[src/rtl/cam_in_formatter_if.sv]
// Camera pin bundle (sync + stereo data) and tagged pixel / frame report bundle
// for cam_in_formatter. The camera side is the master, the formatter the slave.
interface cam_in_formatter_if #(
  parameter int PIXEL_WIDTH = 8,
  parameter int HCNT_WIDTH  = 11,
  parameter int VCNT_WIDTH  = 10
);
  logic                   fval;
  logic                   lval;
  logic                   dval;
  logic [PIXEL_WIDTH-1:0] data_l;
  logic [PIXEL_WIDTH-1:0] data_r;
  logic                   out_valid;
  logic [PIXEL_WIDTH-1:0] out_data_l;
  logic [PIXEL_WIDTH-1:0] out_data_r;
  logic [HCNT_WIDTH-1:0]  out_x;
  logic [VCNT_WIDTH-1:0]  out_y;
  logic                   out_sof;
  logic                   out_eol;
  logic                   out_eof;
  logic                   frame_done;
  logic [HCNT_WIDTH-1:0]  meas_hact;
  logic [VCNT_WIDTH-1:0]  meas_vact;
  logic [15:0]            frame_cnt;
  logic                   err_geom;

  modport master (
    output fval, lval, dval, data_l, data_r,
    input  out_valid, out_data_l, out_data_r, out_x, out_y, out_sof, out_eol, out_eof,
    input  frame_done, meas_hact, meas_vact, frame_cnt, err_geom
  );

  modport slave (
    input  fval, lval, dval, data_l, data_r,
    output out_valid, out_data_l, out_data_r, out_x, out_y, out_sof, out_eol, out_eof,
    output frame_done, meas_hact, meas_vact, frame_cnt, err_geom
  );
endinterface

[src/rtl/cam_in_formatter.sv]
// Camera input stage: registers raw sync/data, tags pixels with X/Y/SOF/EOL/EOF
// and measures frame geometry. Optional check logic: `define CAM_GEOM_CHECK_EN.
module cam_in_formatter #(
  parameter int PIXEL_WIDTH = 8,
  parameter int HCNT_WIDTH  = 11,
  parameter int VCNT_WIDTH  = 10,
  parameter int EXP_HACT    = 320,
  parameter int EXP_VACT    = 480
) (
  input logic               clk,
  input logic               rst_n,
  cam_in_formatter_if.slave cam
);

  typedef enum logic [1:0] {
    SYNC   = 2'd0,
    IDLE   = 2'd1,
    ACTIVE = 2'd2,
    DONE   = 2'd3
  } state_t;

  localparam logic [HCNT_WIDTH-1:0] X_MAX = {HCNT_WIDTH{1'b1}};
  localparam logic [HCNT_WIDTH-1:0] X_ONE = {{(HCNT_WIDTH-1){1'b0}}, 1'b1};
  localparam logic [HCNT_WIDTH-1:0] X_ZERO = {HCNT_WIDTH{1'b0}};
  localparam logic [VCNT_WIDTH-1:0] Y_MAX = {VCNT_WIDTH{1'b1}};
  localparam logic [VCNT_WIDTH-1:0] Y_ONE = {{(VCNT_WIDTH-1){1'b0}}, 1'b1};
  localparam logic [VCNT_WIDTH-1:0] Y_ZERO = {VCNT_WIDTH{1'b0}};

  state_t                 state_r;
  state_t                 state_nxt_s;
  logic                   primed_r;
  logic                   fval_r;
  logic                   lval_r;
  logic                   dval_r;
  logic                   fval_d_r;
  logic [PIXEL_WIDTH-1:0] data_l_r;
  logic [PIXEL_WIDTH-1:0] data_r_r;
  logic [HCNT_WIDTH-1:0]  x_r;
  logic [VCNT_WIDTH-1:0]  y_r;
  logic [HCNT_WIDTH-1:0]  line_w_r;
  logic                   has_pix_r;

  logic                   fval_rise_s;
  logic                   fval_fall_s;
  logic                   in_frame_s;
  logic                   pix_s;
  logic                   next_qual_s;
  logic                   eol_s;
  logic                   eof_s;
  logic                   sof_s;
  logic [HCNT_WIDTH-1:0]  width_s;
  logic                   err_nxt_s;

  logic                   out_valid_r;
  logic [PIXEL_WIDTH-1:0] out_data_l_r;
  logic [PIXEL_WIDTH-1:0] out_data_r_r;
  logic [HCNT_WIDTH-1:0]  out_x_r;
  logic [VCNT_WIDTH-1:0]  out_y_r;
  logic                   out_sof_r;
  logic                   out_eol_r;
  logic                   out_eof_r;
  logic                   frame_done_r;
  logic [HCNT_WIDTH-1:0]  meas_hact_r;
  logic [VCNT_WIDTH-1:0]  meas_vact_r;
  logic [15:0]            frame_cnt_r;
  logic                   err_geom_r;

  // Stage 1: raw pin capture; primed_r keeps SYNC from trusting the reset value of fval_r.
  always_ff @(posedge clk or negedge rst_n) begin
    if (!rst_n) begin
      primed_r <= 1'b0;
      fval_r   <= 1'b0;
      lval_r   <= 1'b0;
      dval_r   <= 1'b0;
      fval_d_r <= 1'b0;
      data_l_r <= {PIXEL_WIDTH{1'b0}};
      data_r_r <= {PIXEL_WIDTH{1'b0}};
    end else begin
      primed_r <= 1'b1;
      fval_r   <= cam.fval;
      lval_r   <= cam.lval;
      dval_r   <= cam.dval;
      fval_d_r <= fval_r;
      data_l_r <= cam.data_l;
      data_r_r <= cam.data_r;
    end
  end

  // Pixel qualification with one-cycle lookahead on the raw pins for EOL/EOF.
  always_comb begin
    fval_rise_s = fval_r & ~fval_d_r;
    fval_fall_s = ~fval_r & fval_d_r;
    in_frame_s  = (state_r == ACTIVE) | ((state_r == IDLE) & fval_rise_s);
    pix_s       = fval_r & lval_r & dval_r & in_frame_s;
    next_qual_s = cam.fval & cam.lval & cam.dval;
    eol_s       = pix_s & ~next_qual_s;
    eof_s       = eol_s & ~cam.fval;
    sof_s       = pix_s & ~has_pix_r;
    if (x_r == X_MAX) begin
      width_s = X_MAX;
    end else begin
      width_s = x_r + X_ONE;
    end
  end

  // Frame FSM state register.
  always_ff @(posedge clk or negedge rst_n) begin
    if (!rst_n) begin
      state_r <= SYNC;
    end else begin
      state_r <= state_nxt_s;
    end
  end

  // Frame FSM next state.
  always_comb begin
    state_nxt_s = state_r;
    case (state_r)
      SYNC: begin
        if (primed_r && !fval_r) begin
          state_nxt_s = IDLE;
        end else begin
          state_nxt_s = SYNC;
        end
      end
      IDLE: begin
        if (fval_rise_s) begin
          state_nxt_s = ACTIVE;
        end else begin
          state_nxt_s = IDLE;
        end
      end
      ACTIVE: begin
        if (fval_fall_s) begin
          state_nxt_s = DONE;
        end else begin
          state_nxt_s = ACTIVE;
        end
      end
      DONE:    state_nxt_s = IDLE;
      default: state_nxt_s = SYNC;
    endcase
  end

  // Saturating X/Y position and last line width; everything clears outside an open frame.
  always_ff @(posedge clk or negedge rst_n) begin
    if (!rst_n) begin
      x_r       <= X_ZERO;
      y_r       <= Y_ZERO;
      line_w_r  <= X_ZERO;
      has_pix_r <= 1'b0;
    end else if (pix_s) begin
      has_pix_r <= 1'b1;
      if (eol_s) begin
        x_r      <= X_ZERO;
        line_w_r <= width_s;
        y_r      <= (y_r == Y_MAX) ? y_r : y_r + Y_ONE;
      end else begin
        x_r <= (x_r == X_MAX) ? x_r : x_r + X_ONE;
      end
    end else if (state_r != ACTIVE) begin
      x_r       <= X_ZERO;
      y_r       <= Y_ZERO;
      line_w_r  <= X_ZERO;
      has_pix_r <= 1'b0;
    end
  end

`ifdef CAM_GEOM_CHECK_EN
  localparam logic [HCNT_WIDTH-1:0] EXP_H = HCNT_WIDTH'(EXP_HACT);
  localparam logic [VCNT_WIDTH-1:0] EXP_V = VCNT_WIDTH'(EXP_VACT);

  logic ovf_r;
  logic mism_r;
  logic ovf_hit_s;
  logic line_bad_s;

  always_comb begin
    ovf_hit_s  = pix_s & ((~eol_s & (x_r == X_MAX)) | (eol_s & (y_r == Y_MAX)));
    line_bad_s = eol_s & (width_s != EXP_H);
    err_nxt_s  = mism_r | ovf_r | (y_r != EXP_V);
  end

  // Per-frame overflow and mismatch flags, restarted by SOF.
  always_ff @(posedge clk or negedge rst_n) begin
    if (!rst_n) begin
      ovf_r  <= 1'b0;
      mism_r <= 1'b0;
    end else if (sof_s) begin
      ovf_r  <= ovf_hit_s;
      mism_r <= line_bad_s;
    end else if (pix_s) begin
      ovf_r  <= ovf_r | ovf_hit_s;
      mism_r <= mism_r | line_bad_s;
    end else if (state_r != ACTIVE) begin
      ovf_r  <= 1'b0;
      mism_r <= 1'b0;
    end
  end
`else
  assign err_nxt_s = 1'b0;
`endif

  // Stage 2: tagged pixel outputs and the per-frame report latched in DONE.
  always_ff @(posedge clk or negedge rst_n) begin
    if (!rst_n) begin
      out_valid_r  <= 1'b0;
      out_data_l_r <= {PIXEL_WIDTH{1'b0}};
      out_data_r_r <= {PIXEL_WIDTH{1'b0}};
      out_x_r      <= X_ZERO;
      out_y_r      <= Y_ZERO;
      out_sof_r    <= 1'b0;
      out_eol_r    <= 1'b0;
      out_eof_r    <= 1'b0;
      frame_done_r <= 1'b0;
      meas_hact_r  <= X_ZERO;
      meas_vact_r  <= Y_ZERO;
      frame_cnt_r  <= 16'd0;
      err_geom_r   <= 1'b0;
    end else begin
      out_valid_r  <= pix_s;
      out_sof_r    <= sof_s;
      out_eol_r    <= eol_s;
      out_eof_r    <= eof_s;
      frame_done_r <= (state_r == DONE);
      if (pix_s) begin
        out_data_l_r <= data_l_r;
        out_data_r_r <= data_r_r;
        out_x_r      <= x_r;
        out_y_r      <= y_r;
      end
      if (state_r == DONE) begin
        meas_hact_r <= line_w_r;
        meas_vact_r <= y_r;
        frame_cnt_r <= frame_cnt_r + 16'd1;
        err_geom_r  <= err_nxt_s;
      end
    end
  end

  assign cam.out_valid  = out_valid_r;
  assign cam.out_data_l = out_data_l_r;
  assign cam.out_data_r = out_data_r_r;
  assign cam.out_x      = out_x_r;
  assign cam.out_y      = out_y_r;
  assign cam.out_sof    = out_sof_r;
  assign cam.out_eol    = out_eol_r;
  assign cam.out_eof    = out_eof_r;
  assign cam.frame_done = frame_done_r;
  assign cam.meas_hact  = meas_hact_r;
  assign cam.meas_vact  = meas_vact_r;
  assign cam.frame_cnt  = frame_cnt_r;
  assign cam.err_geom   = err_geom_r;

endmodule

[src/flat_wrapper.sv]
// flat-port wrapper written by rule: the top's interface ports become plain ports
module cam_in_formatter_flat 
#(
  parameter int PIXEL_WIDTH = 8,
  parameter int HCNT_WIDTH  = 11,
  parameter int VCNT_WIDTH  = 10,
  parameter int EXP_HACT    = 320,
  parameter int EXP_VACT    = 480
)
  (clk, rst_n, cam_fval, cam_lval, cam_dval, cam_data_l, cam_data_r, cam_out_valid, cam_out_data_l, cam_out_data_r, cam_out_x, cam_out_y, cam_out_sof, cam_out_eol, cam_out_eof, cam_frame_done, cam_meas_hact, cam_meas_vact, cam_frame_cnt, cam_err_geom);
  cam_in_formatter_if #(.PIXEL_WIDTH(PIXEL_WIDTH), .HCNT_WIDTH(HCNT_WIDTH), .VCNT_WIDTH(VCNT_WIDTH)) cam_i ();
  input logic clk;
  input logic rst_n;
  input wire logic [$bits(cam_i.fval)-1:0] cam_fval;
  input wire logic [$bits(cam_i.lval)-1:0] cam_lval;
  input wire logic [$bits(cam_i.dval)-1:0] cam_dval;
  input wire logic [$bits(cam_i.data_l)-1:0] cam_data_l;
  input wire logic [$bits(cam_i.data_r)-1:0] cam_data_r;
  output wire logic [$bits(cam_i.out_valid)-1:0] cam_out_valid;
  output wire logic [$bits(cam_i.out_data_l)-1:0] cam_out_data_l;
  output wire logic [$bits(cam_i.out_data_r)-1:0] cam_out_data_r;
  output wire logic [$bits(cam_i.out_x)-1:0] cam_out_x;
  output wire logic [$bits(cam_i.out_y)-1:0] cam_out_y;
  output wire logic [$bits(cam_i.out_sof)-1:0] cam_out_sof;
  output wire logic [$bits(cam_i.out_eol)-1:0] cam_out_eol;
  output wire logic [$bits(cam_i.out_eof)-1:0] cam_out_eof;
  output wire logic [$bits(cam_i.frame_done)-1:0] cam_frame_done;
  output wire logic [$bits(cam_i.meas_hact)-1:0] cam_meas_hact;
  output wire logic [$bits(cam_i.meas_vact)-1:0] cam_meas_vact;
  output wire logic [$bits(cam_i.frame_cnt)-1:0] cam_frame_cnt;
  output wire logic [$bits(cam_i.err_geom)-1:0] cam_err_geom;
  assign cam_i.fval = cam_fval;
  assign cam_i.lval = cam_lval;
  assign cam_i.dval = cam_dval;
  assign cam_i.data_l = cam_data_l;
  assign cam_i.data_r = cam_data_r;
  assign cam_out_valid = cam_i.out_valid;
  assign cam_out_data_l = cam_i.out_data_l;
  assign cam_out_data_r = cam_i.out_data_r;
  assign cam_out_x = cam_i.out_x;
  assign cam_out_y = cam_i.out_y;
  assign cam_out_sof = cam_i.out_sof;
  assign cam_out_eol = cam_i.out_eol;
  assign cam_out_eof = cam_i.out_eof;
  assign cam_frame_done = cam_i.frame_done;
  assign cam_meas_hact = cam_i.meas_hact;
  assign cam_meas_vact = cam_i.meas_vact;
  assign cam_frame_cnt = cam_i.frame_cnt;
  assign cam_err_geom = cam_i.err_geom;
  cam_in_formatter #(.PIXEL_WIDTH(PIXEL_WIDTH), .HCNT_WIDTH(HCNT_WIDTH), .VCNT_WIDTH(VCNT_WIDTH), .EXP_HACT(EXP_HACT), .EXP_VACT(EXP_VACT)) u_core (.clk(clk), .rst_n(rst_n), .cam(cam_i));
endmodule
[config.mk]
export PLATFORM = ihp-sg13g2
export DESIGN_NAME = cam_in_formatter_flat
export DESIGN_NICKNAME = d
export VERILOG_FILES = /design/src/rtl/cam_in_formatter_if.sv /design/src/rtl/cam_in_formatter.sv /design/src/flat_wrapper.sv
export SDC_FILE = /design/constraint.sdc
export NUM_CORES = 1
export LEC_CHECK = 0
export BUFFER_PORTS_ARGS = -buffer_cell sg13g2_buf_1
export CAP_MARGIN = 0
export CORE_ASPECT_RATIO = 1.2
export CORE_UTILIZATION = 43
export CTS_BUF_LIST = sg13g2_buf_16
export DETAILED_ROUTE_END_ITERATION = 12
export PLACE_DENSITY = 0.74
export REMOVE_ABC_BUFFERS = 1
export SLEW_MARGIN = 5
export SYNTH_ARGS = -nofsm -noshare
export SYNTH_HDL_FRONTEND = slang
export SYNTH_SLANG_ARGS = --single-unit
[constraint.sdc]
create_clock -name clk -period 1.3 [get_ports clk]
set_input_delay 0.26 -clock clk [delete_from_list [all_inputs] [get_ports clk]]
set_output_delay 0.26 -clock clk [all_outputs]
set_load 0.03 [all_outputs]
* Yosys cells after proc, flatten, opt, wreduce, memory -nomap -nowiden
Index checks and enable logic that the tools add are counted.
** Word-level totals
- Bits in registers :: 135
- Input bits :: 21
- Output and inout port bits :: 80
** Cells by class
- Add/subtract/negate cells :: 3
- Eq/ne operators :: 9
- Muxes and demuxes :: 17
- Bitwise operators :: 17
- Reductions and logical operators :: 7
** Operators with widths (count)
- $mux 11 :: 7
- $mux 10 :: 4
- $add 16x1->16 const B :: 1
- $add 11x1->11 const B :: 1
- $and 1x1->1 :: 11
- $eq 11x11->1 const B :: 1
- $add 10x1->10 const B :: 1
- $eq 10x10->1 const B :: 1
- $pmux 2 s4 :: 1
- $ne 2x2->1 const B :: 3
- $not 1->1 :: 5
- $eq 2x2->1 const B :: 2
- $mux 1 :: 4
- $reduce_and 2->1 :: 2
- $ne 3x3->1 const B :: 1
- $reduce_and 3->1 :: 1
- $eq 2x1->1 const B :: 1
- $logic_not 2->1 :: 1
- $mux 2 :: 1
- $reduce_bool 2->1 :: 1
- $logic_and 1x1->1 :: 1
- $logic_not 1->1 :: 1
- $or 1x1->1 :: 1

* Depth between registers and ports, before layout
Gate-level depths: netlist (run 1).
- Depth after elaboration :: 8
- Depth in mapped cells :: 7

* Least setup slack after synthesis (run 1)
Ideal clock, no wire load.
- Path type :: register -> register
- Start point :: reg u_core.frame_cnt_r[0], in the netlist u_core.cam.frame_cnt[0]
- End point :: reg u_core.frame_cnt_r[15], in the netlist u_core.cam.frame_cnt[15]
- Library setup time :: 0.126 ns
- Data arrival time :: 1.116 ns
- Data required time :: 1.174 ns
- Path slack :: 0.059 ns
- Cell stages (with the launch flop) :: 6
- Clock period less this slack :: 1.241 ns
- Cell sequence :: dfrbpq_1 and4_2 nand4_1 nor3_2 nand3_1 xnor2_1
** On the way
- Cells in the longest elaborated chain, start to end :: 1
** RTL lines
- start, declared :: RTL line cam_in_formatter.sv:65 : logic [15:0] frame_cnt_r;
- start signal, assigned :: RTL line cam_in_formatter.sv:235 : frame_cnt_r <= frame_cnt_r + 16'd1;
- $add 16x1->16 :: RTL line cam_in_formatter.sv:235
Every way passes these cells.
A chain may end at the register's enable or synchronous reset.

* Final worst setup path (run 1)
- Start point :: reg u_core.fval_r
- End point :: reg u_core.y_r[8]
** On the way
- Cells in the longest elaborated chain, start to end :: 7
- Elaborated cells between the ends (all ways) :: 12
** RTL lines
- start, declared :: RTL line cam_in_formatter.sv:32 : logic fval_r;
- start signal, assigned :: RTL line cam_in_formatter.sv:80 : fval_r <= cam.fval;
- $and 1x1->1 :: RTL line cam_in_formatter.sv:91 : fval_rise_s = fval_r & ~fval_d_r;
- $and 1x1->1 :: RTL line cam_in_formatter.sv:93 : in_frame_s = (state_r == ACTIVE) | ((state_r == IDLE) & fval_rise_s);
- $or 1x1->1 :: RTL line cam_in_formatter.sv:93
- $and 1x1->1 (*) :: RTL line cam_in_formatter.sv:94 : pix_s = fval_r & lval_r & dval_r & in_frame_s;
- $and 1x1->1 :: RTL line cam_in_formatter.sv:96 : eol_s = pix_s & ~next_qual_s;
- $ne 2x2->1 (no source line)
- $reduce_and 3->1 (no source line)
- end signal, assigned :: RTL line cam_in_formatter.sv:157 : y_r <= (y_r == Y_MAX) ? y_r : y_r + Y_ONE;
- end, declared :: RTL line cam_in_formatter.sv:39 : logic [VCNT_WIDTH-1:0] y_r;
Every way passes the cells marked *; elsewhere a longest branch is shown, timed or not.

==> results of run 1 <==
==> metrics by stage <==
| stage | instances | total power (uW) | hold WS, ps | setup TNS [ps] | instance area [um^2] |
|---|---|---|---|---|---|
| after global placement | 593 | 7420 | 244 | 0 | 11100 |
| after CTS | 649 | 14700 | 46.5 | 0 | 13400 |
| final | 650 | 14700 | 59.3 | 0 | 13400 |
| after floorplan | 424 | 7000 | 221 | -6060 | 9730 |
| after detailed placement | 593 | 7450 | 247 | 0 | 11100 |
| after global routing | 650 | 15000 | 31.4 | -82.8 | 13400 |
==> where the power goes <==
group | internal, uW | switching, uW | total [uW]
registers | 6150 | 154 | 6300
clock network | 5460 | 1770 | 7240
logic | 418 | 693 | 1110
total | 12000 | 2620 | 14700
==> flip-flops by register name, summed over array words and instances (netlist names), 2 cells and up <==
register / count
u_core.cam.out_data_r: 8
u_core.y_r: 10
u_core.x_r: 11
u_core.data_l_r: 8
u_core.cam.out_data_l: 8
u_core.state_r: 2
u_core.line_w_r: 11
u_core.cam.meas_vact: 10
u_core.cam.out_y: 10
u_core.data_r_r: 8
u_core.cam.out_x: 11
u_core.cam.meas_hact: 11
u_core.cam.frame_cnt: 16
==> routing by layer <==
metal | up-vias | global-route usage | wire length (um)
Metal5 | - | 0 | 0
Metal4 | 0 | 0 | 156
Metal3 | 42 | 0.105 | 7600
Metal2 | 1731 | 0.179 | 9690
Metal1 | 2033 | - | -
==> placed cells by master, fill, tap and decap left out, drive strengths merged, types with 15 or more instances in the layout <==
master | synthesis | routed
buf | 16 | 219
dfrbpq | 135 | 135
inv | 15 | 22
mux2 | 44 | 44
nand2 | 47 | 47
nor2 | 23 | 23
nor3 | 15 | 15
o21ai | 39 | 39
xnor2 | 19 | 19
==> cells by family after synthesis <==
family | Yosys count
muxes | 44
AOI/OAI and AO/OA | 59
xor gates and xnor gates | 28
and+or+nand+nor | 141
DFF | 135
buffers and inverters | 31
other | 2
==> timing repair <==
item,4_1_cts,5_1_grt
gates resized for setup,0,6
endpoints found under the setup margin,0,41
setup buffers,0,1
==> final cells by class <==
type	count	area [um^2]
Clock inverter	7	38.1
Inverter	15	87.1
Clock buffer	49	2220
Timing Repair Buffer	170	1380
Sequential cell	135	6620
Tie cell	2	14.5
Multi-Input combinational cell	272	3030
Fill cell	1082	9000
==> worst reg2reg max path, delay by kind of cell (launching register included) <==
family	cells	stage delay (ps)
AOI/OAI and AO/OA	1	110
buffers and inverters	1	120
DFF	1	220
and+or+nand+nor	4	670
==> worst max path at each step <==
stage	end	slack (ps)	depth (start not counted)
floorplan	u_core.line_w_r[0]	-270	6
global placement	u_core.cam.frame_cnt[15]	90	5
detailed placement	u_core.y_r[8]	60	5
CTS	u_core.x_r[6]	30	7
global route	u_core.y_r[2]	-30	5
finish	u_core.y_r[8]	50	6
==> results.txt, run 1 <==
----------------------------------------------------
[Timing]
  Tightest Pin Transition ... ~270 ps
  Max-slew headroom at the worst pin ... 0.891
  Post-Route Skew ... 5.69 ps
  Final Worst Setup Slack ... roughly 46 ps
  Pins over their fanout limit ... 1
  Max frequency ... about 800 MHz
  Share of the clock period used by the worst path ... 0.964
  Setup-violating endpoint count in the final report ... 0
  Setup repair after global routing missed its margin ... true
  Number of endpoints with negative hold slack in the final report ... 0
  Clock period minus worst slack ... approximately 1300 ps
  Final number of max-transition violations ... 0

[Setup path]
  Worst Setup SP ... u_core.fval_r
  Data arrival, critical path ... around 1400 ps
  Worst Reg-to-Reg Cells ... 6
  Largest delay share family, worst path ... simple AND/OR/NAND/NOR gates
  Classification of the worst setup path ... flop to flop
  Endpoint required time on the critical path ... ~1400 ps
  Sort of element at the start of the critical path ... flop
  Critical Path, Cell by Cell ... nand3_1 > nor2_1 > a221oi_1 > buf_2 > and4_1 > nor3_1
  RR Endpoint ... u_core.y_r[8]
  Kind of end point of the critical path ... flop
  Largest incremental delay on the critical path ... roughly 270 ps
  Reg-to-reg setup timing slack ... approximately 46 ps
  Critical register-to-register path startpoint ... u_core.fval_r
  Maximum fanout encountered on the critical timing path ... 6
  CP bufs+invs ... 1
  Slowest cell on crit path ... sg13g2_nand3_1

[Floorplan]
  Well-Tap Cells ... 0
  Core Box Area ... roughly 22000 um^2
  Die Area ... 34800 um^2
  Width of the die ... 173 um
  Floorplan row count ... 43
  Die boundary height ... roughly 200 um
  Initial cell density of the core ... 0.441
  Ports placed on the boundary ... around 100

[Synthesis]
  Most frequently used flop master after synthesis ... sg13g2_dfrbpq_1
  Multiplexer fraction of the synthesized cell area ... 0.0809
  Simple-gate area share of the yosys netlist ... 0.126
  Share of Yosys cell area claimed by the top area cell type ... 0.670
  Synth Register Bits ... between 100 and 150
  Largest family of logic cells by synthesized area ... simple AND/OR/NAND/NOR gates
  Share of synthesized area occupied by flip-flops and latches ... 0.670
  Average size of a mapped cell ... approximately 22 um^2
  Xor/xnor cell area share of the yosys netlist ... 0.0412
  Warnings, synthesis ... 1
  Post-synthesis cell count ... 440
  Cells taking the most area after synthesis ... sg13g2_dfrbpq_1 (67%), sg13g2_mux2_1 (8.1%), sg13g2_o21ai_1 (3.6%), sg13g2_nand2_1 (3.3%), sg13g2_xnor2_1 (2.8%)
  Post-synthesis cell type count ... 35
  Commonest cells in the netlist ... sg13g2_dfrbpq_1 (135), sg13g2_nand2_1 (45), sg13g2_mux2_1 (44)
  Most common cell in the netlist ... sg13g2_dfrbpq_1
  Total standard cell area after synthesis ... roughly 9900 um^2
  Fraction of the mapped netlist area in compound gates ... 0.0572
  Cell taking the most area after synthesis ... sg13g2_dfrbpq_1

[Min path]
  Hold path cells ... 1
  Sink of the worst hold path ... u_core.data_l_r[2]
  Launch point of the worst hold path ... cam_data_l[2]
  Min-delay worst type ... input pin to flop

[Outcome]
  Failing checks ... max-fanout violations
  Run status ... finished, violations left

[GRT]
  Initial antenna violation count ... 0
  Overflow left after global routing ... 0
  Global-route wire length before repair ... 27400 um
  Overall Global Routing Usage ... 0.0687
  Largest net degree at the start of global routing ... 17
  Number of global-route vias before repair ... about 4000

[Routing]
  Number of remaining DRC errors ... 0
  Total Routed Length ... about 17000 um
  Starting DRC count in detailed routing ... approximately 150
  DR WL/cell ... between 20 and 30 um
  Number of detailed-routing iterations run before antenna repair ... 4
  Total vias in the final route ... about 3800
  Post-route ant nets ... 0
  Avg Vias per Cell ... 5.86

[Clock network]
  Source-to-sink clock delay at the later pin of the worst-skew pair ... 280 ps
  TritonCTS buffer count ... 49
  CTS Hold Buffers Added ... 0
  CTS tree ... built
  Longest Clk Path Bufs ... 3
  Clock slew seen by the registers of the worst setup and hold paths ... approximately 20 ps
  Clock sink count ... approximately 140
  Clock tree root buffer cell ... sg13g2_buf_16
  Htree depth ... 5

[Layout]
  Final Core Density ... 0.598
  Fraction of final layout cells sized beyond drive strength 1 ... 0.134
  Final net count ... approximately 670
  Area growth from synthesis to layout ... 35.6%
  Count of antenna diodes in the layout ... 0

[Place]
  Port Buffers ... 99
  Worst slack, placed ... approximately 60 ps
  RePlAce Congestion ... 0.525
  Total half-perimeter wirelength after legalization and detailed placement ... approximately 13000 um

[Job]
  Max Cap Viol ... 0

[Power]
  Pwr per Cell Area ... roughly 1100 nW/um^2
  Peak supply drop ... 9.46 mV
  Lkg Pwr ... a little under 0.7 uW

----------------------------------------------------
Note: power is estimated with default switching activity, not from simulation.
==> inputs of run 2 (changes only) <==
--- a/config.mk
+++ b/config.mk
@@ -12,7 +12,7 @@
 export CTS_BUF_LIST = sg13g2_buf_16
 export DETAILED_ROUTE_END_ITERATION = 12
 export PLACE_DENSITY = 0.74
-export REMOVE_ABC_BUFFERS = 1
+export SKIP_CTS_REPAIR_TIMING = 1
 export SLEW_MARGIN = 5
 export SYNTH_ARGS = -nofsm -noshare
 export SYNTH_HDL_FRONTEND = slang
==> run 2 against run 1 <==
Critical path depth up 1. Highest routed layer unchanged. Register-to-register slack better by 20 ps. Worst hold slack improved by 3.4 ps. The run still ends with max-fanout violations unresolved. Largest power group unchanged. Critical endpoint is now u_core.x_r[6].
==> results.txt, run 2 (same netlist as run 1, synthesis figures left out) <==
----------------------------------------------------
[Outcome]
  Run status ... finished, violations left
  Failing checks ... max-fanout violations

[Layout]
  Area growth from synthesis to layout ... 35.8%
  Leading cell types in the layout, fill and taps excluded ... sg13g2_buf_1 (149), sg13g2_dfrbpq_1 (134), sg13g2_buf_16 (49)
  Finished Cell Area ... 13400 um^2
  Max FFs per register ... 16
  Most common library cell in the layout ignoring fill and taps ... sg13g2_buf_1
  Fraction of final layout cells sized beyond drive strength 1 ... 0.126
  Count of antenna diodes in the layout ... 0
  Final net count ... ~670

[Routing]
  Number of remaining DRC errors ... 0
  Avg Vias per Cell ... roughly 6.0
  Total vias in the final route ... 3891
  Detail Route Metal3 WL ... approximately 7400 um
  Wire length on Metal4 ... about 360 um
  Metal2 wire length ... about 10000 um
  Number of detailed-routing iterations run before antenna repair ... 4
  Post-route ant nets ... 0
  DR WL/cell ... ~27 um
  Starting DRC count in detailed routing ... roughly 140
  Total Routed Length ... roughly 18000 um

[Timing]
  Clock period minus worst slack ... around 1200 ps
  Hold slack ... between 60 and 70 ps
  Number of endpoints with negative hold slack in the final report ... 0
  Pins over their fanout limit ... 1
  Share of the clock period used by the worst path ... 0.950
  Max frequency ... between 800 and 900 MHz
  Post-Route Skew ... just over 7 ps
  Final Worst Setup Slack ... about 64 ps
  Tightest Pin Transition ... 247 ps
  Max-slew headroom at the worst pin ... 0.902
  Setup TNS ... 0 ps
  Setup-violating endpoint count in the final report ... 0
  Final number of max-transition violations ... 0

[Power]
  Lkg Pwr ... ~0.7 uW
  Peak supply drop ... 11.0 mV
  Pwr per Cell Area ... 1100 nW/um^2

[Setup path]
  RR Endpoint ... u_core.x_r[6]
  Slowest cell on crit path ... sg13g2_dfrbpq_1
  Critical register-to-register path startpoint ... u_core.state_r[0]
  Maximum fanout encountered on the critical timing path ... 8
  Largest incremental delay on the critical path ... around 230 ps
  Cell repeated most along the worst path ... sg13g2_nor2_1
  Worst Setup SP ... u_core.state_r[0]
  Critical Path End ... u_core.x_r[6]
  Critical Path, Cell by Cell ... buf_1 > nand2b_1 > nor2_1 > buf_2 > nor4_1 > xnor2_1 > nor2_1
  Worst Reg-to-Reg Cells ... 7
  Endpoint required time on the critical path ... around 1500 ps
  Sort of element at the start of the critical path ... flop
  Data arrival, critical path ... roughly 1400 ps
  Kind of end point of the critical path ... flop
  Classification of the worst setup path ... flop to flop
  Reg-to-reg setup timing slack ... 60 ps

[Clock network]
  Clock sink count ... around 140
  Clock slew seen by the registers of the worst setup and hold paths ... roughly 20 ps
  TritonCTS buffer count ... 49
  Htree depth ... 5
  Clock tree root buffer cell ... sg13g2_buf_16
  CTS tree ... built
  Source-to-sink clock delay at the later pin of the worst-skew pair ... approximately 280 ps
  Longest Clk Path Bufs ... 3

[GRT]
  Initial antenna violation count ... 0
  Largest net degree at the start of global routing ... 17
  Number of global-route vias before repair ... 4154
  Overflow left after global routing ... 0
  Overall Global Routing Usage ... 0.0704
  Global-route wire length before repair ... approximately 28000 um

[Place]
  Worst slack, placed ... 23.1 ps
  RePlAce Congestion ... 0.522
  Area after detailed placement ... roughly 11000 um^2
  Total half-perimeter wirelength after legalization and detailed placement ... roughly 13000 um
  Port Buffers ... 99

[Floorplan]
  Initial cell density of the core ... 0.441
  Floorplan row count ... 43
  Well-Tap Cells ... 0
  Ports placed on the boundary ... around 100
  Die Area ... ~35000 um^2
  Die boundary height ... 201 um
  Width of the die ... between 150 and 200 um
  Core Box Area ... 22400 um^2

[Synthesis]
  Net count after synthesis ... roughly 460

[Min path]
  Launch point of the worst hold path ... cam_data_l[5]
  Min-delay worst type ... input pin to flop

[Job]
  Max Cap Viol ... 0

----------------------------------------------------
-- run 2: worst min path at each step --
stage          cells past startpoint  slack [ps]                  to
2_1_floorplan                      0         220     u_core.fval_d_r
3_3_place_gp                       1         250  u_core.cam.out_sof
3_5_place_dp                       1         250  u_core.cam.out_sof
4_1_cts                            1          30  u_core.data_l_r[2]
5_1_grt                            1          30  u_core.data_r_r[0]
6_report                           1          60  u_core.data_l_r[5]
-- run 2: power breakdown --
| group | total, uW | internal, uW | switching [uW] |
|---|---|---|---|
| logic | 1140 | 422 | 713 |
| clock network | 7250 | 5460 | 1780 |
| registers | 6300 | 6150 | 151 |
| total | 14700 | 12000 | 2650 |
-- run 2: per-stage QoR --
step / total power (uW) / utilization / std cells
floorplan: 7010 / - / 440
global placement: 7420 / 0.495 / 591
detailed placement: 7470 / 0.495 / 591
CTS: 14800 / 0.596 / 647
global route: 15000 / 0.599 / 652
finish: 14700 / 0.599 / 652
-- run 2: routing by layer --
layer | global-route usage | part of all wire | vias up
Metal3 | 0.103 | 0.42 | 71
Metal1 | - | - | 2043
Metal2 | 0.190 | 0.56 | 1777
Metal5 | 0 | 0 | -
Metal4 | 0.000267 | 0.020 | 0
-- run 2: layout make-up --
class,count,area [um^2]
Sequential cell,135,6620
Clock inverter,7,38.1
Timing Repair Buffer,172,1410
Multi-Input combinational cell,272,3020
Inverter,15,87.1
Fill cell,1040,8990
Clock buffer,49,2220
Tie cell,2,14.5
-- run 2: critical path, delay by kind of cell (launching register included) --
| family | cells | cell delay (ps) |
|---|---|---|
| buffers and inverters | 2 | 270 |
| AND/OR/NAND/NOR | 4 | 470 |
| flip-flops | 1 | 230 |
| XOR/XNOR | 1 | 140 |
==> inputs of run 3 (changes only) <==
--- a/config.mk
+++ b/config.mk
@@ -5,6 +5,7 @@
 export SDC_FILE = /design/constraint.sdc
 export NUM_CORES = 1
 export LEC_CHECK = 0
+export ABC_AREA = 1
 export BUFFER_PORTS_ARGS = -buffer_cell sg13g2_buf_1
 export CAP_MARGIN = 0
 export CORE_ASPECT_RATIO = 1.2
==> run 3 against run 2 <==
The run ends with max-fanout violations, negative setup slack unresolved. Sequential cell count stayed put. Highest routed layer is now Metal5. Critical endpoint unchanged. Die area is 3.2% lower. Setup slack worse by 250 ps. Via count is 3.6% higher. Worst hold slack worse by 1.8 ps. Core utilization is 4.0 points higher.
==> results.txt, run 3 <==
----------------------------------------------------
[Synthesis]
  Commonest cells in the netlist ... sg13g2_dfrbpq_1 (135), sg13g2_o21ai_1 (77), sg13g2_nand2_1 (71)
  Total standard cell area after synthesis ... between 9000 and 10000 um^2
  Share of synthesized area occupied by flip-flops and latches ... 0.698
  Cells taking the most area after synthesis ... sg13g2_dfrbpq_1 (70%), sg13g2_o21ai_1 (7.4%), sg13g2_nand2_1 (5.4%), sg13g2_mux2_1 (3.1%), sg13g2_inv_1 (2.8%)
  Most frequently used flop master after synthesis ... sg13g2_dfrbpq_1
  Post-synthesis cell count ... 461
  Cell taking the most area after synthesis ... sg13g2_dfrbpq_1
  Most common cell in the netlist ... sg13g2_dfrbpq_1
  Share of Yosys cell area claimed by the top area cell type ... 0.698
  Net count after synthesis ... slightly below 500
  Warnings, synthesis ... 1
  Average size of a mapped cell ... 20.6 um^2
  Post-synthesis cell type count ... 27
  Synth Register Bits ... about 140

[Min path]
  Min-delay worst type ... input pin to flop

[Floorplan]
  Initial cell density of the core ... 0.443
  Die Area ... around 34000 um^2
  Die boundary height ... 198 um
  Width of the die ... around 170 um
  Core Box Area ... ~21000 um^2
  Ports placed on the boundary ... about 100
  Well-Tap Cells ... 0
  Floorplan row count ... 42

[Power]
  Peak supply drop ... roughly 12 mV
  Lkg Pwr ... 0.620 uW
  Sequential power share ... 0.428
  P_sw ... 2680 uW
  Switching power share of the total ... 0.182
  Pwr per Cell Area ... roughly 1100 nW/um^2
  Combinational cell fraction of total power ... 0.079
  Int Pwr ... about 12000 uW
  Clock power frac ... 0.493

[Setup path]
  Kind of end point of the critical path ... flop
  Data arrival, critical path ... between 1500 and 2000 ps
  Sort of element at the start of the critical path ... flop
  Endpoint required time on the critical path ... between 1000 and 1500 ps
  Classification of the worst setup path ... flop to flop
  Slowest cell on crit path ... sg13g2_dfrbpq_2
  Largest incremental delay on the critical path ... ~180 ps
  Critical Path, Cell by Cell ... nand3_1 > nor2_2 > nand3_1 > nand2b_1 > nor2_2 > nand3_1 > nor2_2 > a21oi_2 > buf_8 > o21ai_1
  Maximum fanout encountered on the critical timing path ... 8

[Layout]
  Count of antenna diodes in the layout ... 0
  Finished Cell Area ... roughly 14000 um^2
  Final net count ... ~740
  Max FFs per register ... 16
  Non-filler cells in the finished layout ... 721
  Most common library cell in the layout ignoring fill and taps ... sg13g2_buf_1
  Fraction of final layout cells sized beyond drive strength 1 ... 0.194
  Area growth from synthesis to layout ... 44.2%
  Leading cell types in the layout, fill and taps excluded ... sg13g2_buf_1 (179), sg13g2_dfrbpq_1 (126), sg13g2_o21ai_1 (77)

[Place]
  Number of placed instances, taps included ... 628
  Total half-perimeter wirelength after legalization and detailed placement ... between 10000 and 15000 um
  Worst slack, placed ... -77.4 ps
  RePlAce Congestion ... 0.519
  Port Buffers ... 99
  Area after detailed placement ... approximately 11000 um^2

[Timing]
  Max frequency ... around 670 MHz
  Final number of max-transition violations ... 0
  Max-slew headroom at the worst pin ... 0.919
  Number of endpoints with negative hold slack in the final report ... 0
  Post-Route Skew ... 8.28 ps
  Share of the clock period used by the worst path ... 1.14
  Tightest Pin Transition ... just over 200 ps
  Pins over their fanout limit ... 1
  Final Worst Setup Slack ... -188 ps
  Clock period minus worst slack ... approximately 1500 ps
  Setup repair after global routing missed its margin ... true
  Setup-violating endpoint count in the final report ... 28
  Hold slack ... slightly above 60 ps

[GRT]
  Layer carrying the most global-route usage ... Metal2
  Metal3 global-route usage ... 0.104
  Global routing usage on Metal4 ... 0.00146
  Number of global-route vias before repair ... just over 4000
  Largest net degree at the start of global routing ... 17
  Overflow left after global routing ... 0
  Global-route wire length before repair ... approximately 27000 um
  Initial antenna violation count ... 0
  Metal2 track utilization from global routing ... 0.187
  Overall Global Routing Usage ... 0.0710

[Clock network]
  Clock slew seen by the registers of the worst setup and hold paths ... about 20 ps
  Longest Clk Path Bufs ... 3
  Source-to-sink clock delay at the later pin of the worst-skew pair ... 280 ps
  Clock sink count ... approximately 140
  TritonCTS buffer count ... slightly below 50
  Htree depth ... 5
  CTS tree ... built
  Clock tree root buffer cell ... sg13g2_buf_16

[Routing]
  Number of remaining DRC errors ... 0
  Total Routed Length ... 18300 um
  Post-route ant nets ... 0
  DR WL/cell ... 25.4 um
  Avg Vias per Cell ... 5.59
  Starting DRC count in detailed routing ... between 200 and 250
  Total vias in the final route ... 4032
  Number of detailed-routing iterations run before antenna repair ... 4

[Outcome]
  Failing checks ... max-fanout violations, negative setup slack
  Run status ... finished, violations left

[Job]
  Max Cap Viol ... 0

----------------------------------------------------
==> run 3: cell types whose count changed after synthesis, moves of 4 or more <==
cell            before  now
sg13g2_nor2_2        1    5
sg13g2_mux2_1       44   16
sg13g2_nand4_1       9    5
sg13g2_nand3_1      13    7
sg13g2_o21ai_1      39   77
sg13g2_xnor2_1      19   12
sg13g2_nand2_1      45   71
sg13g2_xor2_1        9    4
sg13g2_or2_1         6    0
sg13g2_buf_1         9   15
sg13g2_nor3_1       13    3
sg13g2_inv_1        14   49
==> run 3: power by group through the flow <==
stage	clock network (uW)	registers [uW]	logic [uW]
2_1_floorplan	0	6650	323
3_3_place_gp	0	6330	1070
3_5_place_dp	0	6350	1080
4_1_cts	7300	6310	1100
5_1_grt	7520	6350	1270
6_report	7260	6310	1170
==> run 3: cells by family (layout without fill, tap and decap cells) <==
logic type                Yosys count  in the layout  share of synthesized area
AOI/OAI and AO/OA                  97             97                     0.0944
xor gates and xnor gates           16             16                     0.0245
buffers and inverters              67            327                     0.0421
DFF                               135            135                      0.698
muxes                              16             16                     0.0306
other                               2              2                    0.00153
and+or+nand+nor                   128            128                      0.109
==> run 3: routing by layer <==
| metal | wire [um] | up-vias |
|---|---|---|
| Metal5 | 18 | - |
| Metal1 | - | 2138 |
| Metal4 | 398 | 2 |
| Metal3 | 7370 | 77 |
| Metal2 | 10500 | 1815 |
==> run 3: worst paths after layout <==
check	start	to	slack, ps	cells after the start
worst max-delay path	u_core.x_r[1]	u_core.x_r[6]	-190	10
worst min-delay path	cam_data_r[5]	u_core.data_r_r[5]	60	1
worst max register to register	u_core.x_r[1]	u_core.x_r[6]	-190	10
worst min register to register	u_core.fval_r	u_core.fval_d_r	260	0
max in group asynchronous	rst_n	u_core.data_r_r[7]	580	4
min in group asynchronous	rst_n	u_core.cam.out_x[5]	320	1
==> run 3: worst max-delay path: cells and delay by family (launching register included) <==
kind / cells / cell delay [ps]
flip-flops: 1 / 180
AO/OA/AOI/OAI: 2 / 190
AND/OR/NAND/NOR: 7 / 870
buffers and inverters: 1 / 100
==> run 3: metrics by stage <==
| stage | power (uW) | util | TNS, ps |
|---|---|---|---|
| finish | 14700 | 0.639 | -3680 |
| detailed placement | 7430 | 0.512 | -1250 |
| global route | 15100 | 0.639 | -6700 |
| floorplan | 6980 | - | -696 |
| CTS | 14700 | 0.618 | -2940 |
| global placement | 7410 | 0.512 | 0 |
==> run 3: cell type report <==
type                            count  area, um^2
Inverter                           51         292
Sequential cell                   135        6630
Tie cell                            2        14.5
Clock inverter                      9        49.0
Multi-Input combinational cell    257        2560
Timing Repair Buffer              218        1910
Clock buffer                       49        2220
Fill cell                         945        7740
